`src/rtl/mmio_led_pwm.sv`:
```
// mmio_led_pwm: memory-mapped multi-channel LED PWM controller.
//
// Register map (word addresses):
//   0       ENABLE[NUM_CH-1:0]             RW
//   1       STATUS: [PWM_BITS-1:0] counter, [16] period-wrap flag (clear on read), RO
//   2+ch    DUTY shadow[PWM_BITS-1:0]       RW, applied at the next period boundary
//
// Ports:
//   clk      single clock, all state on rising edge
//   reset    synchronous active-high reset
//   we, re   write / read strobes
//   addr     word address
//   wdata    write data (only the low bits of each field are kept)
//   rdata    registered read data, held between reads
//   rvalid   one-cycle pulse the cycle after re
//   pwm_out  registered per-channel PWM drive at pin polarity
//
// Optional feature: define LED_PWM_FADE_EN to make the active duty step by 1
// toward the shadow at each period boundary (linear fades) instead of loading
// it directly.
module mmio_led_pwm #(
  parameter int NUM_CH     = 4,
  parameter int PWM_BITS   = 8,
  parameter int DIV        = 1,
  parameter int ACTIVE_LOW = 1
) (
  input  logic              clk,
  input  logic              reset,
  input  logic              we,
  input  logic              re,
  input  logic [3:0]        addr,
  input  logic [31:0]       wdata,
  output logic [31:0]       rdata,
  output logic              rvalid,
  output logic [NUM_CH-1:0] pwm_out
);

  localparam int PS_W = (DIV > 1) ? $clog2(DIV) : 1;
  localparam logic [PS_W-1:0] PS_LAST = PS_W'(DIV - 1);
  localparam logic [PWM_BITS-1:0] CNT_MAX = '1;
  localparam logic POL = (ACTIVE_LOW != 0);

  logic [PS_W-1:0]     presc_reg;
  logic                tick;
  logic                wrap_tick;
  logic [PWM_BITS-1:0] cnt_reg;
  logic [NUM_CH-1:0]   enable_reg;
  logic [PWM_BITS-1:0] shadow_reg [NUM_CH];
  logic [PWM_BITS-1:0] active_reg [NUM_CH];
  logic [NUM_CH-1:0]   level;
  logic [NUM_CH-1:0]   pwm_reg;
  logic                wrap_reg;
  logic [31:0]         rdata_reg;
  logic                rvalid_reg;
  logic [31:0]         read_mux;
  logic                status_rd;
  logic                unused_wdata;

  // Only the low bits of wdata are architecturally meaningful.
  assign unused_wdata = ^wdata;

  assign tick      = (presc_reg == PS_LAST);
  assign wrap_tick = tick && (cnt_reg == CNT_MAX);
  assign status_rd = re && (addr == 4'd1);

  // Prescaler: one tick per DIV clocks (every clock when DIV == 1).
  always_ff @(posedge clk) begin
    if (reset) begin
      presc_reg <= '0;
    end else if (tick) begin
      presc_reg <= '0;
    end else begin
      presc_reg <= presc_reg + 1'b1;
    end
  end

  // PWM counter wraps naturally from all-ones to zero.
  always_ff @(posedge clk) begin
    if (reset) begin
      cnt_reg <= '0;
    end else if (tick) begin
      cnt_reg <= cnt_reg + 1'b1;
    end
  end

  always_ff @(posedge clk) begin
    if (reset) begin
      enable_reg <= '0;
    end else if (we && (addr == 4'd0)) begin
      enable_reg <= wdata[NUM_CH-1:0];
    end
  end

  // A boundary beats a coincident STATUS read so the flag stays set.
  always_ff @(posedge clk) begin
    if (reset) begin
      wrap_reg <= 1'b0;
    end else if (wrap_tick) begin
      wrap_reg <= 1'b1;
    end else if (status_rd) begin
      wrap_reg <= 1'b0;
    end
  end

  genvar gi;
  generate
    for (gi = 0; gi < NUM_CH; gi++) begin : g_ch
      always_ff @(posedge clk) begin
        if (reset) begin
          shadow_reg[gi] <= '0;
        end else if (we && (addr == 4'(gi + 2))) begin
          shadow_reg[gi] <= wdata[PWM_BITS-1:0];
        end
      end

      // The active duty only changes at a period boundary, so a DUTY write
      // never truncates or stretches the period in progress.
      always_ff @(posedge clk) begin
        if (reset) begin
          active_reg[gi] <= '0;
        end else if (wrap_tick) begin
`ifdef LED_PWM_FADE_EN
          if (active_reg[gi] < shadow_reg[gi]) begin
            active_reg[gi] <= active_reg[gi] + 1'b1;
          end else if (active_reg[gi] > shadow_reg[gi]) begin
            active_reg[gi] <= active_reg[gi] - 1'b1;
          end
`else
          active_reg[gi] <= shadow_reg[gi];
`endif
        end
      end

      // ENABLE gates the level directly so it acts on the next counter value.
      assign level[gi] = enable_reg[gi] && (cnt_reg < active_reg[gi]);
    end
  endgenerate

  always_ff @(posedge clk) begin
    if (reset) begin
      pwm_reg <= {NUM_CH{POL}};
    end else begin
      pwm_reg <= level ^ {NUM_CH{POL}};
    end
  end

  // Read mux sees pre-write register values, so a same-cycle write+read of
  // one address returns the old contents.
  always_comb begin
    read_mux = '0;
    if (addr == 4'd0) begin
      read_mux[NUM_CH-1:0] = enable_reg;
    end else if (addr == 4'd1) begin
      read_mux[PWM_BITS-1:0] = cnt_reg;
      read_mux[16]           = wrap_reg | wrap_tick;
    end else begin
      for (int i = 0; i < NUM_CH; i++) begin
        if (addr == 4'(i + 2)) begin
          read_mux[PWM_BITS-1:0] = shadow_reg[i];
        end
      end
    end
  end

  always_ff @(posedge clk) begin
    if (reset) begin
      rdata_reg  <= '0;
      rvalid_reg <= 1'b0;
    end else begin
      rvalid_reg <= re;
      if (re) begin
        rdata_reg <= read_mux;
      end
    end
  end

  assign rdata   = rdata_reg;
  assign rvalid  = rvalid_reg;
  assign pwm_out = pwm_reg;

endmodule

```
`config.mk`:
```
export PLATFORM = asap7
export DESIGN_NAME = mmio_led_pwm
export DESIGN_NICKNAME = d
export VERILOG_FILES = /design/src/rtl/mmio_led_pwm.sv
export SDC_FILE = /design/constraint.sdc
export NUM_CORES = 1
export LEC_CHECK = 0
export ABC_AREA = 1
export BUFFER_PORTS_ARGS = -buffer_cell BUFx3_ASAP7_75t_R
export CAP_MARGIN = 25
export CORE_UTILIZATION = 57
export CORNER = BC
export CTS_BUF_LIST = BUFx4_ASAP7_75t_R BUFx8_ASAP7_75t_R BUFx16f_ASAP7_75t_R
export CTS_CLUSTER_DIAMETER = 30
export DETAILED_ROUTE_END_ITERATION = 10
export PLACE_DENSITY = 0.92
export SLEW_MARGIN = 20
export SYNTH_ARGS = -nofsm -noshare
export SYNTH_HDL_FRONTEND = slang
export SYNTH_SLANG_ARGS = --single-unit
```
`constraint.sdc`:
```
# times in ps, capacitances in fF
create_clock -name clk -period 470 [get_ports clk]
set_input_delay 47 -clock clk [delete_from_list [all_inputs] [get_ports clk]]
set_output_delay 47 -clock clk [all_outputs]
set_load 2 [all_outputs]
```
Word level (Yosys, flattened, before mapping)

Memory sizes are Yosys's and may differ from the RTL's.
Index checks and enable logic that the tools add are counted.

Flip-flop bits (word level): 28
Bits in writable memories: 64
Bits of input ports: 40
Output and inout port bits: 37
Memories kept: 2

Add/subtract/negate cells: 2
Magnitude comparators: 4
Equal/unequal tests: 6
Muxes and demuxes: 36
Bitwise operators: 11
Reduce and logical (&&, ||, !) cells: 14

Memories:

| memory     | depth | bits a word | rd ports | clocked after Yosys merged registers in | write ports | line | source |
|---|---|---|---|---|---|---|---|
| active_reg | 4     | 8           | 4        | 0                                       | 4           | 49   | `logic [PWM_BITS-1:0] active_reg [NUM_CH];` |
| shadow_reg | 4     | 8           | 4        | 0                                       | 4           | 48   | `logic [PWM_BITS-1:0] shadow_reg [NUM_CH];` |

Operator list:

| cell                  | count |
|---|---|
| $mux W8               | 13 |
| $lt A8 B8 Y1          | 4 |
| $mux W1               | 21 |
| $logic_and A1 B1 Y1   | 11 |
| $or A1 B1 Y1          | 9 |
| $add A8 B1 Y8 const B | 1 |
| $eq A4 B2 Y1 const B  | 2 |
| $eq A4 B3 Y1 const B  | 2 |
| $eq A8 B8 Y1 const B  | 1 |
| $mux W4               | 2 |
| $eq A4 B1 Y1 const B  | 1 |
| $logic_not A4 Y1      | 1 |
| $not A4 Y4            | 1 |
| $reduce_bool A2 Y1    | 1 |
| $reduce_or A2 Y1      | 1 |
| $add A1 B1 Y1 const B | 1 |
| $not A1 Y1            | 1 |

Longest topological paths before layout

Gate-level depths: netlist of the first run.

Depth after elaboration: 7
Gate-level depth with buffers: 10

Least setup slack after synthesis of the first run

Ideal clock, no wire load.

Path type: reg-to-reg
Start: register cnt_reg[0]
End: memory active_reg[0][0]
Data arrival time: 175.0 ps
Data required time: 454.8 ps
Setup slack: 279.8 ps
Cell stages (with the launch flop): 10
Cell sequence: DFFHQNx1 NOR2x1 NAND2x1 NOR2x2 NAND3x2 INVx2 AOI21x1 BUFx6f NAND2x1 NAND2x1

RTL lines:

| element                  | line | source |
|---|---|---|
| start: declaration       | 46   | `logic [PWM_BITS-1:0] cnt_reg;` |
| start signal: assignment | 82   | `cnt_reg <= cnt_reg + 1'b1;` |
| end: declaration         | 49   |  |

==> results by group, run 1 <==
Routing
  – Antenna Nets Post-Route: 0
  – Vias: between 4000 and 5000
  – Pre-Repair DR Iteration Count: 4
  – # DRC: 0
  – Routed vias/inst: slightly below 7
  – Routed WL per cell: about 1.9 um
  – DRT iter0 DRCs: 90
  – Detailed Route WL: ~1300 um

Timing
  – RSZ-0062 raised after global routing: no
  – Fin. max-slew vios: 0
  – Slew margin rel.: 0.434
  – Final setup viols: 0
  – Final Critical Period: about 270 ps
  – Setup TNS: 0 ps
  – Slew @ Worst Pin: ~180 ps
  – FMAX: 3720 MHz
  – Crit share post-route: 0.572
  – Skew final: between 3 and 4 ps
  – Final hold violation count: 0

CTS
  – CTS buffer count: 9
  – Total clock sinks: 92
  – Worst skew pair latency: between 40 and 50 ps
  – H-tree Lvls: 3
  – Max clock buf depth: 2
  – Setup Fix Bufs, Post-CTS: 0
  – Post_cts resized: 0
  – CTS clock-pin slew for the worst setup and hold paths: approximately 21 ps
  – Root Driver: BUFx4
  – Hold_buf cts: 0
  – CTS tree: built

Power and ir drop
  – VDD IR max: 2.62 mV
  – Tot Pwr: between 500 and 600 uW
  – PD cells: 7060 nW/um^2
  – Leakage power: approximately 0.048 uW

Synth
  – Seq/Total Area, Yosys: 0.362
  – Area contributors post-synth: DFFHQNx1 36%, NAND2x1 13%, NAND3x1 7.1%, INVx1 6.6%, OAI22x1 6.5%
  – Seq cells post-synth: a little over 90
  – Post-synth top cells: 111 x INVx1, 108 x NAND2x1, 92 x DFFHQNx1
  – Synth Flop Type: DFFHQNx1
  – Synth area leader: DFFHQNx1
  – Synth cell types: 35
  – Cell with the most instances after synthesis: INVx1
  – Syn Std Cell Area: 74.0 um^2
  – Yosys warns: 1
  – Async S/R FF share, synth: 0
  – Syn Inst Count: 597
  – Post-synth top area share: 0.362
  – Average size of a mapped cell: between 0.1 and 0.15 um^2

Worst setup path
  – Critical path's top delay family: simple AND/OR/NAND/NOR gates
  – Reg2reg end: active_reg[3][6]
  – Crit path to: active_reg[3][6]
  – Data arrival, critical path: between 300 and 400 ps
  – Buf/Inv on CP: 3
  – Critical path class: flip-flop to flip-flop
  – Setup crit start: cnt_reg[3]
  – Critical Path RT: 509 ps
  – CP cell instances: NOR2x1 -> NAND2x1 -> NOR2x2 -> NAND3x2 -> INVx2 -> AOI21x1 -> BUFx6f -> BUFx3 -> NAND2x1 -> NAND2x1
  – Crit. End Element: flip-flop
  – Critical path launch point type: flip-flop
  – R2R cell count: 10
  – Worst path most repeated cell: NAND2x1
  – R2r setup slk: ~200 ps
  – CP Max Fanout: 17
  – Critical path depth in cells: 10
  – CP max-delay cell: DFFHQNx1
  – CP max stage delay: between 60 and 70 ps
  – RR Startpoint: cnt_reg[3]

Finish
  – NumNets Final: 656
  – Fill cells: slightly below 600
  – Diodes inserted: 0
  – Share of post-route cells with drive strength above 1: 0.158
  – Reg area: 26.8 um^2
  – Area grow syn2layout: 5.73%
  – Final instance area: between 70 and 80 um^2
  – Final Util: 0.624
  – Multi-input gate area: about 38 um^2

Placed design
  – Port Buf Inserts: 29
  – Area of placed instances: between 70 and 80 um^2
  – DPL Wire Length: 1040 um
  – Routability cong.: about 0.56

Min path
  – Hold Crit Class: primary input to flip-flop

Global route
  – First-pass GRT wire length: ~2100 um
  – Largest net degree at the start of global routing: 33
  – GRT overflow: 0
  – Total GRT Usage: 0.0935
  – Vias in the first global route: 4427

Die
  – Initial Utilization: 0.590
  – Std cell rows: approximately 40
  – Die height: 13.4 um
  – Die area: 179 um^2
  – Core ar.: 126 um^2
  – Die X: about 13 um
  – Ports: 77

Outcome
  – Status: completed

Run
  – Max Cap Viol: 0
==> kinds of logic (layout without fill, tap and decap cells) <==
group | Yosys count | in the layout | share of synthesized area
XOR/XNOR | 8 | 8 | 0.0173
adder cells (fa/ha/maj) | 10 | 10 | 0.0177
buffers and inverters | 161 | 162 | 0.123
AO/OA/AOI/OAI | 104 | 104 | 0.174
flip-flops | 92 | 92 | 0.362
AND/OR/NAND/NOR | 221 | 221 | 0.305
other | 1 | 24 | 0.000591
==> power breakdown <==
part	total (uW)	switching (uW)	internal (uW)
Sequential	301	3.68	297
Combinational	47.5	33.0	14.5
Clock	204	106	97.7
==> per-layer routing <==
layer	vias up	wire, um	track usage
M1	1881	-	-
M4	49	122	0.0205
M3	283	691	0.198
M5	0	37	0.0279
M7	-	0	0
M2	2517	476	0.207
M6	0	0	0
==> metrics by stage <==
step	setup slack (ps)	std cells	hold WS, ps
detailed placement	203	687	34.5
floorplan	280	620	33.4
CTS	203	703	10.1
global placement	195	686	34.3
finish	201	703	11.1
global route	192	703	8.06
==> layout make-up <==
| cell class | count | share of cell area |
|---|---|---|
| flip-flops and latches | 92 | 0.343 |
| clock inverters | 4 | 0.00373 |
| clock buffers | 12 | 0.0222 |
| inverters | 114 | 0.0644 |
| well taps | 82 | 0.0305 |
| multi-input cells | 343 | 0.486 |
| repair buffers | 32 | 0.0365 |
| tie cells | 24 | 0.0134 |
==> worst min-delay path by stage <==
stage                     start                to  cells after the start
3_3_place_gp   shadow_reg[0][4]  shadow_reg[0][4]                      1
2_1_floorplan  shadow_reg[0][0]  shadow_reg[0][0]                      1
4_1_cts                wdata[3]     enable_reg[3]                      2
6_report               wdata[3]     enable_reg[3]                      2
5_1_grt                wdata[3]     enable_reg[3]                      2
3_5_place_dp   shadow_reg[3][3]  shadow_reg[3][3]                      1
==> placed cells by master (no fill, tap or decap) <==
| master | Yosys | layout |
|---|---|---|
| BUFx8 | 0 | 1 |
| AOI22x1 | 6 | 6 |
| INVx2 | 3 | 6 |
| OR4x1 | 3 | 3 |
| BUFx16f | 0 | 2 |
| AO21x1 | 19 | 19 |
| NOR3x1 | 1 | 1 |
| AND3x1 | 17 | 17 |
| NAND2x1 | 108 | 108 |
| NOR2x2 | 2 | 2 |
| DFFHQNx1 | 92 | 92 |
| AOI21x1 | 16 | 16 |
| NOR2x1 | 40 | 40 |
| NAND2x2 | 5 | 5 |
| BUFx4 | 0 | 9 |
| XOR2x2 | 2 | 2 |
| INVx5 | 0 | 1 |
| OA211x2 | 3 | 3 |
| OAI22x1 | 33 | 33 |
| AO22x1 | 1 | 1 |
| AOI211x1 | 1 | 1 |
| MAJx2 | 10 | 10 |
| AND4x1 | 5 | 5 |
| XNOR2x2 | 6 | 6 |
| BUFx3 | 8 | 31 |
| OA22x2 | 1 | 1 |
| AND2x2 | 5 | 5 |
| OA21x2 | 11 | 11 |
| TIELOx1 | 1 | 24 |
| OAI21x1 | 10 | 10 |
| INVx1 | 111 | 110 |
| AND5x1 | 1 | 1 |
| NAND3x1 | 33 | 33 |
| AOI221x1 | 3 | 3 |
| BUFx6f | 4 | 1 |
| INVx3 | 0 | 1 |
| NAND3x2 | 1 | 1 |
(Power assumes the default switching activity.)
==> inputs of run 2 (changes only) <==
ABC_AREA = 0   (was 1)
PLACE_DENSITY = 0.93   (was 0.92)
clock period = 280 ps   (was 470 ps; I/O delays follow)
==> run 2 against run 1 <==
  * Worst setup slack worse by 160 ps
  * Flip-flop and latch count is the same
  * Count of clock-buffer cells in the layout is 2 lower
  * Combinational power rose by 53%
  * Largest cell class unchanged
  * Highest routed layer unchanged
==> results by group, run 2 <==
Outcome
  – Status: completed

Finish
  – Non-filler cells, final: 540 (-23%)
  – NumNets Final: 499 (-24%)
  – Most frequent cells in the layout: 92 x DFFHQNx1, 43 x OA21x2, 34 x OAI21x1, 34 x OAI22x1, 33 x BUFx3
  – Most common cell after layout, fill and taps aside: DFFHQNx1
  – Area grow syn2layout: 6.68%
  – Final instance area: 66.6 um^2 (-15%)
  – Diodes inserted: 0 (unchanged)
  – Share of post-route cells with drive strength above 1: 0.360 (+0.202)
  – Fill cells: 487 (-18%)

Placed design
  – Area of placed instances: 64.0 um^2 (-16%)
  – Routability cong.: 0.593 (+6.4%)
  – Pre-CTS setup slack: 42.2 ps (-161 ps)
  – # placed instances: 515 (-25%)
  – Port Buf Inserts: 29 (unchanged)
  – DPL Wire Length: 859 um (-18%)

Synth
  – Yosys warns: 1 (unchanged)
  – Synth cell types: 31 (-11%)
  – Synth area leader: DFFHQNx1
  – Seq/Total Area, Yosys: 0.430 (+0.0676)
  – Async S/R FF share, synth: 0 (unchanged)
  – Synth Flop Type: DFFHQNx1
  – Average size of a mapped cell: 0.143 um^2 (+15%)
  – Seq cells post-synth: 92 (unchanged)
  – Area contributors post-synth: DFFHQNx1 43%, OAI22x1 7.9%, OA21x2 7.0%, OAI21x1 6.4%, BUFx2 5.6%
  – Syn Inst Count: 437 (-27%)
  – Syn Std Cell Area: 62.4 um^2 (-16%)
  – Post-synth top area share: 0.430 (+0.0676)
  – Post-synth top cells: 92 x DFFHQNx1, 48 x BUFx2, 43 x OA21x2
  – Cell with the most instances after synthesis: DFFHQNx1

Worst setup path
  – CP max-delay cell: DFFHQNx1
  – Crit. End Element: flip-flop
  – Critical path launch point type: flip-flop
  – Data arrival, critical path: 285 ps (-23 ps)
  – Critical path class: flip-flop to flip-flop
  – CP cell instances: OR5x1 -> OR4x1 -> OR2x2 -> NAND2x2 -> BUFx6f -> OAI22x1
  – Critical Path RT: 328 ps (-181 ps)
  – CP Max Fanout: 14 (-3)
  – CP max stage delay: 50 ps (-19 ps)

Routing
  – Routed vias/inst: 7.55 (+12%)
  – Detailed Route WL: 1130 um (-15%)
  – Routed WL per cell: 2.09 um (+11%)
  – DRT iter0 DRCs: 100 (+11%)
  – Antenna Nets Post-Route: 0 (unchanged)
  – Vias: 4079 (-14%)
  – Pre-Repair DR Iteration Count: 4 (unchanged)
  – # DRC: 0 (unchanged)

Timing
  – RSZ-0062 raised after global routing: no
  – Slew margin rel.: 0.629 (+0.195)
  – Skew final: 3.96 ps (-0.00944 ps)
  – Final Critical Period: 237 ps (-31.8 ps)
  – Final setup viols: 0 (unchanged)
  – Final hold violation count: 0 (unchanged)
  – Setup TNS: 0 ps (unchanged)
  – Fin. max-slew vios: 0 (unchanged)
  – Slew @ Worst Pin: 119 ps (-62.4 ps)
  – Crit share post-route: 0.847 (+0.275)
  – Post-route setup slack: 42.7 ps (-158 ps)
  – FMAX: 4210 MHz (+13%)

Global route
  – GRT overflow: 0 (unchanged)
  – Vias in the first global route: 3801 (-14%)
  – Total GRT Usage: 0.0919 (-0.00165)
  – Largest net degree at the start of global routing: 33 (unchanged)
  – First-pass GRT wire length: 1800 um (-15%)

Die
  – Die X: 12.5 um (-7.0%)
  – Die area: 155 um^2 (-13%)
  – Die height: 12.5 um (-7.0%)
  – Std cell rows: 38 (-7.3%)
  – Initial Utilization: 0.584 (-0.00620)
  – Core ar.: 107 um^2 (-15%)
  – Ports: 77 (unchanged)

Power and ir drop
  – Leakage power: 0.0410 uW (-14%)
  – Net Sw Frac: 0.273 (+0.0144)
  – Tot Pwr: 909 uW (+65%)
  – Clock power share: 0.357 (-0.012)
  – Switch Pwr: 248 uW (+74%)
  – VDD IR max: 4.31 mV (+65%)
  – Logic pwr share: 0.080 (-0.006)
  – Part of the power in registers: 0.563 (+0.018)
  – Int Power: 661 uW (+61%)
  – PD cells: 13700 nW/um^2 (+93%)

CTS
  – CTS clock-pin slew for the worst setup and hold paths: 24 ps (+2 ps)
  – CTS buffer count: 9 (unchanged)
  – Setup Fix Bufs, Post-CTS: 0 (unchanged)
  – CTS tree: built
  – Total clock sinks: 92 (unchanged)
  – Worst skew pair latency: 50 ps (about the same)
  – H-tree Lvls: 3 (unchanged)
  – Hold_buf cts: 9 (+9)
  – Root Driver: BUFx4
  – Max clock buf depth: 2 (unchanged)
  – Post_cts resized: 0 (unchanged)

Min path
  – Hold Crit Class: primary input to flip-flop

Run
  – Max Cap Viol: 0 (unchanged)
run 2: cell count changes in the layout (fill, tap and decap cells not counted), moves of 11 or more:
cell and change:
NAND3x1 -33, INVx1 -79, AND3x1 -11, OR3x1 +23, OAI21x1 +24, NOR2x1 -35, AOI21x1 -15, NAND2x1 -96
OA211x2 +12, OA22x2 +13, OA21x2 +32
run 2: through the flow:
stage               hold slack [ps]   util
floorplan                      33.6      -
CTS                            2.98  0.623
global route                   1.79  0.623
detailed placement             35.1  0.599
finish                         3.30  0.623
global placement               34.6  0.599
run 2: power by group through the flow:
stage          clock (uW)  sequential (uW)  combinational, uW
6_report              325              512               72.7
3_3_place_gp            0              532               68.4
5_1_grt               338              512               75.9
3_5_place_dp            0              532               69.3
2_1_floorplan           0              530               63.1
4_1_cts               323              512               72.2
run 2: worst max-delay path, delay by kind of cell (launching register included):
family / cells / cell delay [ps]
AOI/OAI and AO/OA: 1 / 13
buffers and inverters: 1 / 25
DFF: 1 / 50
and+or+nand+nor: 4 / 140
run 2: cells by family (layout without fill, tap and decap cells):
kind of cell,Yosys count,in the layout,share of synthesized area
AOI/OAI and AO/OA,166,166,0.326
DFF,92,92,0.430
buffers and inverters,87,91,0.0984
and+or+nand+nor,77,77,0.112
adders and majority gates,7,7,0.0147
xor gates and xnor gates,7,7,0.0180
other,1,24,0.000701
run 2: path summary, 6_finish.rpt:
check / from / to / slack (ps) / depth (start not counted)
max: cnt_reg[3] / active_reg[2][4] / 43 / 6
min: wdata[5] / shadow_reg[0][5] / 3 / 3
max reg2reg: cnt_reg[3] / active_reg[2][4] / 43 / 6
min reg2reg: active_reg[0][3] / active_reg[0][3] / 36 / 1
run 2: routing by layer:
| metal | global-route usage | vias to the layer above | wire, um |
|---|---|---|---|
| M7 | 0 | - | 0 |
| M6 | 0 | 0 | 0 |
| M5 | 0.0376 | 0 | 48 |
| M4 | 0.0272 | 51 | 104 |
| M3 | 0.183 | 256 | 555 |
| M2 | 0.202 | 2206 | 420 |
| M1 | - | 1566 | - |
run 2: final cells by class:
| type | instances | area [um^2] | share of cell area |
|---|---|---|---|
| multi-input combinational | 257 | 29.4 | 0.442 |
| sequential | 92 | 26.8 | 0.403 |
| timing repair buffer | 44 | 3.83 | 0.0576 |
| tap | 76 | 2.22 | 0.0333 |
| inverter | 31 | 1.36 | 0.0204 |
| clock buffer | 10 | 1.24 | 0.0186 |
| tie | 24 | 1.05 | 0.0158 |
| clock inverter | 6 | 0.656 | 0.00986 |
==> inputs of run 3 (changes only) <==
CORE_UTILIZATION = 52   (was 57)
PLACE_DENSITY = 0.9   (was 0.93)
clock period = 190 ps   (was 280 ps; I/O delays follow)
==> run 3 against run 2 <==
  * The flow now finishes with violations (negative setup slack)
  * Combinational power increased by 69%
  * Clock skew down 0.67 ps
  * Power rose by 51%
  * Global-route usage is 0.42 points lower
  * Critical endpoint is now active_reg[2][3]
  * Via count up 4.3%
  * Worst setup slack lost 53 ps
  * Wire length up 6.9%
  * Fmax is 19% higher
  * Highest routed layer unchanged
  * Design area increased by 6.5%
==> results by group, run 3 (same netlist as run 2, synthesis figures left out) <==
Routing
  – # DRC: 0 (unchanged)
  – DRT iter0 DRCs: 135 (+35%)
  – Pre-Repair DR Iteration Count: 4 (unchanged)
  – Routed vias/inst: 7.23 (-4.2%)
  – Vias: 4254 (+4.3%)
  – Antenna Nets Post-Route: 0 (unchanged)
  – DR WL M4: 126 um (+21%)
  – M2 Wirelength: 427 um (+1.7%)
  – Detailed Route WL: 1210 um (+6.9%)
  – Routed WL per cell: 2.05 um (-1.8%)
  – M3 Routed Length: 627 um (+13%)

Worst setup path
  – Critical Path RT: 225 ps (-103 ps)
  – CP Max Fanout: 18 (+4)
  – CP max-delay cell: DFFHQNx1
  – Critical path launch point type: flip-flop
  – CP cell instances: INVx1 -> OR5x1 -> OR4x1 -> OR3x1 -> BUFx6f -> OAI22x1
  – CP max stage delay: 42 ps (-8 ps)
  – Critical path class: flip-flop to flip-flop
  – Data arrival, critical path: 235 ps (-50 ps)
  – Crit. End Element: flip-flop

Finish
  – Most frequent cells in the layout: 92 x DFFHQNx1, 59 x BUFx3, 43 x OA21x2
  – NumNets Final: 543 (+8.8%)
  – Area grow syn2layout: 13.7%
  – Most common cell after layout, fill and taps aside: DFFHQNx1
  – Diodes inserted: 0 (unchanged)
  – Final instance area: 70.9 um^2 (+6.5%)
  – Share of post-route cells with drive strength above 1: 0.421 (+0.0613)
  – Final Util: 0.602 (-0.0205)

Timing
  – Slew @ Worst Pin: 70.6 ps (-48.1 ps)
  – Fin. max-slew vios: 0 (unchanged)
  – Final Critical Period: 200 ps (-37.2 ps)
  – Hold WS: 3.30 ps (+0.00276 ps)
  – Post-route setup slack: -10.1 ps (-52.8 ps)
  – FMAX: 5000 MHz (+19%)
  – Final setup viols: 32 (+32)
  – Setup TNS: -252 ps (-252 ps)
  – Crit share post-route: 1.05 (+0.206)
  – Slew margin rel.: 0.779 (+0.150)
  – Final hold violation count: 0 (unchanged)
  – Skew final: 3.29 ps (-0.671 ps)
  – RSZ-0062 raised after global routing: yes

Die
  – Std cell rows: 40 (+5.3%)
  – Initial Utilization: 0.530 (-0.0539)
  – Die area: 168 um^2 (+8.0%)
  – Die height: 13.0 um (+3.9%)
  – Ports: 77 (unchanged)
  – Die X: 13.0 um (+3.9%)
  – Core ar.: 118 um^2 (+10%)

CTS
  – CTS buffer count: 9 (unchanged)
  – CTS clock-pin slew for the worst setup and hold paths: 21 ps (-2 ps)
  – CTS tree: built
  – Total clock sinks: 92 (unchanged)
  – Root Driver: BUFx4
  – H-tree Lvls: 3 (unchanged)
  – Worst skew pair latency: 49 ps (about the same)
  – Max clock buf depth: 2 (unchanged)

Placed design
  – Port Buf Inserts: 29 (unchanged)
  – Routability cong.: 0.529 (-11%)
  – DPL Wire Length: 893 um (+4.0%)
  – Area of placed instances: 67.0 um^2 (+4.6%)
  – Pre-CTS setup slack: -10.4 ps (-52.6 ps)

Global route
  – First-pass GRT wire length: 1860 um (+3.2%)
  – Vias in the first global route: 3986 (+4.9%)
  – Largest net degree at the start of global routing: 28 (-15%)
  – Total GRT Usage: 0.0876 (-0.00423)
  – GRT overflow: 0 (unchanged)

Outcome
  – Status: complete, but fails checks
  – Failing checks: negative setup slack

Min path
  – Hold Crit Class: primary input to flip-flop

Power and ir drop
  – VDD IR max: 8.04 mV (+86%)
  – Leakage power: 0.0467 uW (+14%)
  – PD cells: 19400 nW/um^2 (+42%)

Run
  – Max Cap Viol: 0 (unchanged)
-- run 3: cell count changes in the layout (fill, tap and decap cells not counted) --
cell,before,now
INVx2,0,4
NAND2x1,12,11
BUFx3,33,59
BUFx8,0,1
INVx3,0,1
BUFx16f,1,2
BUFx2,9,21
INVx1,31,29
INVx6,3,0
NAND2x2,1,2
INVx5,3,1
BUFx6f,2,8
-- run 3: final timing paths --
path / start / slack (ps) / to / depth (start not counted)
setup / recovery: presc_reg / -10 / active_reg[2][3] / 6
hold reg to reg: active_reg[1][0] / 35 / active_reg[1][0] / 1
setup reg to reg: presc_reg / -10 / active_reg[2][3] / 6
hold / removal: reset / 3 / cnt_reg[7] / 3
-- run 3: worst max-delay path: cells and delay by family (launching register included) --
family          cells  cell delay (ps)
simple gates        3               95
flops               1               42
buf+inv             2               32
compound gates      1               13
-- run 3: layout make-up --
type                            instances  area (um^2)
Clock buffer                           12         1.74
Clock inverter                          4        0.292
Fill cell                             537         46.9
Inverter                               31         1.39
Multi-Input combinational cell        257         29.5
Sequential cell                        92         26.8
Tap cell                               80         2.33
Tie cell                               24         1.05
Timing Repair Buffer                   88         7.86
-- run 3: routing by layer --
metal  part of all wire  track usage  vias up
M1                    -            -     1654
M2                 0.35        0.192     2340
M3                 0.52        0.183      234
M4                 0.10       0.0302       26
M5                0.021       0.0215        0
M6                    0            0        0
M7                    0            0        -
-- run 3: power breakdown --
part           internal [uW]  switching (uW)
Clock                    241             255
Combinational           55.2            68.2
Sequential               740            12.5
Total                   1040             336
-- run 3: per-stage QoR --
stage	std cells	power, uW
final	588	1370
after global routing	588	1400
after CTS	581	1370
after detailed placement	548	894
after global placement	548	892
after floorplan	460	874
-- run 3: timing repair --
item	4_1_cts	5_1_grt
setup buffers	0	3
endpoints found under the setup margin	36	33
pin swaps	2	0
endpoints found under the hold margin	40	4
gates resized for setup	4	0
hold buffers	17	4
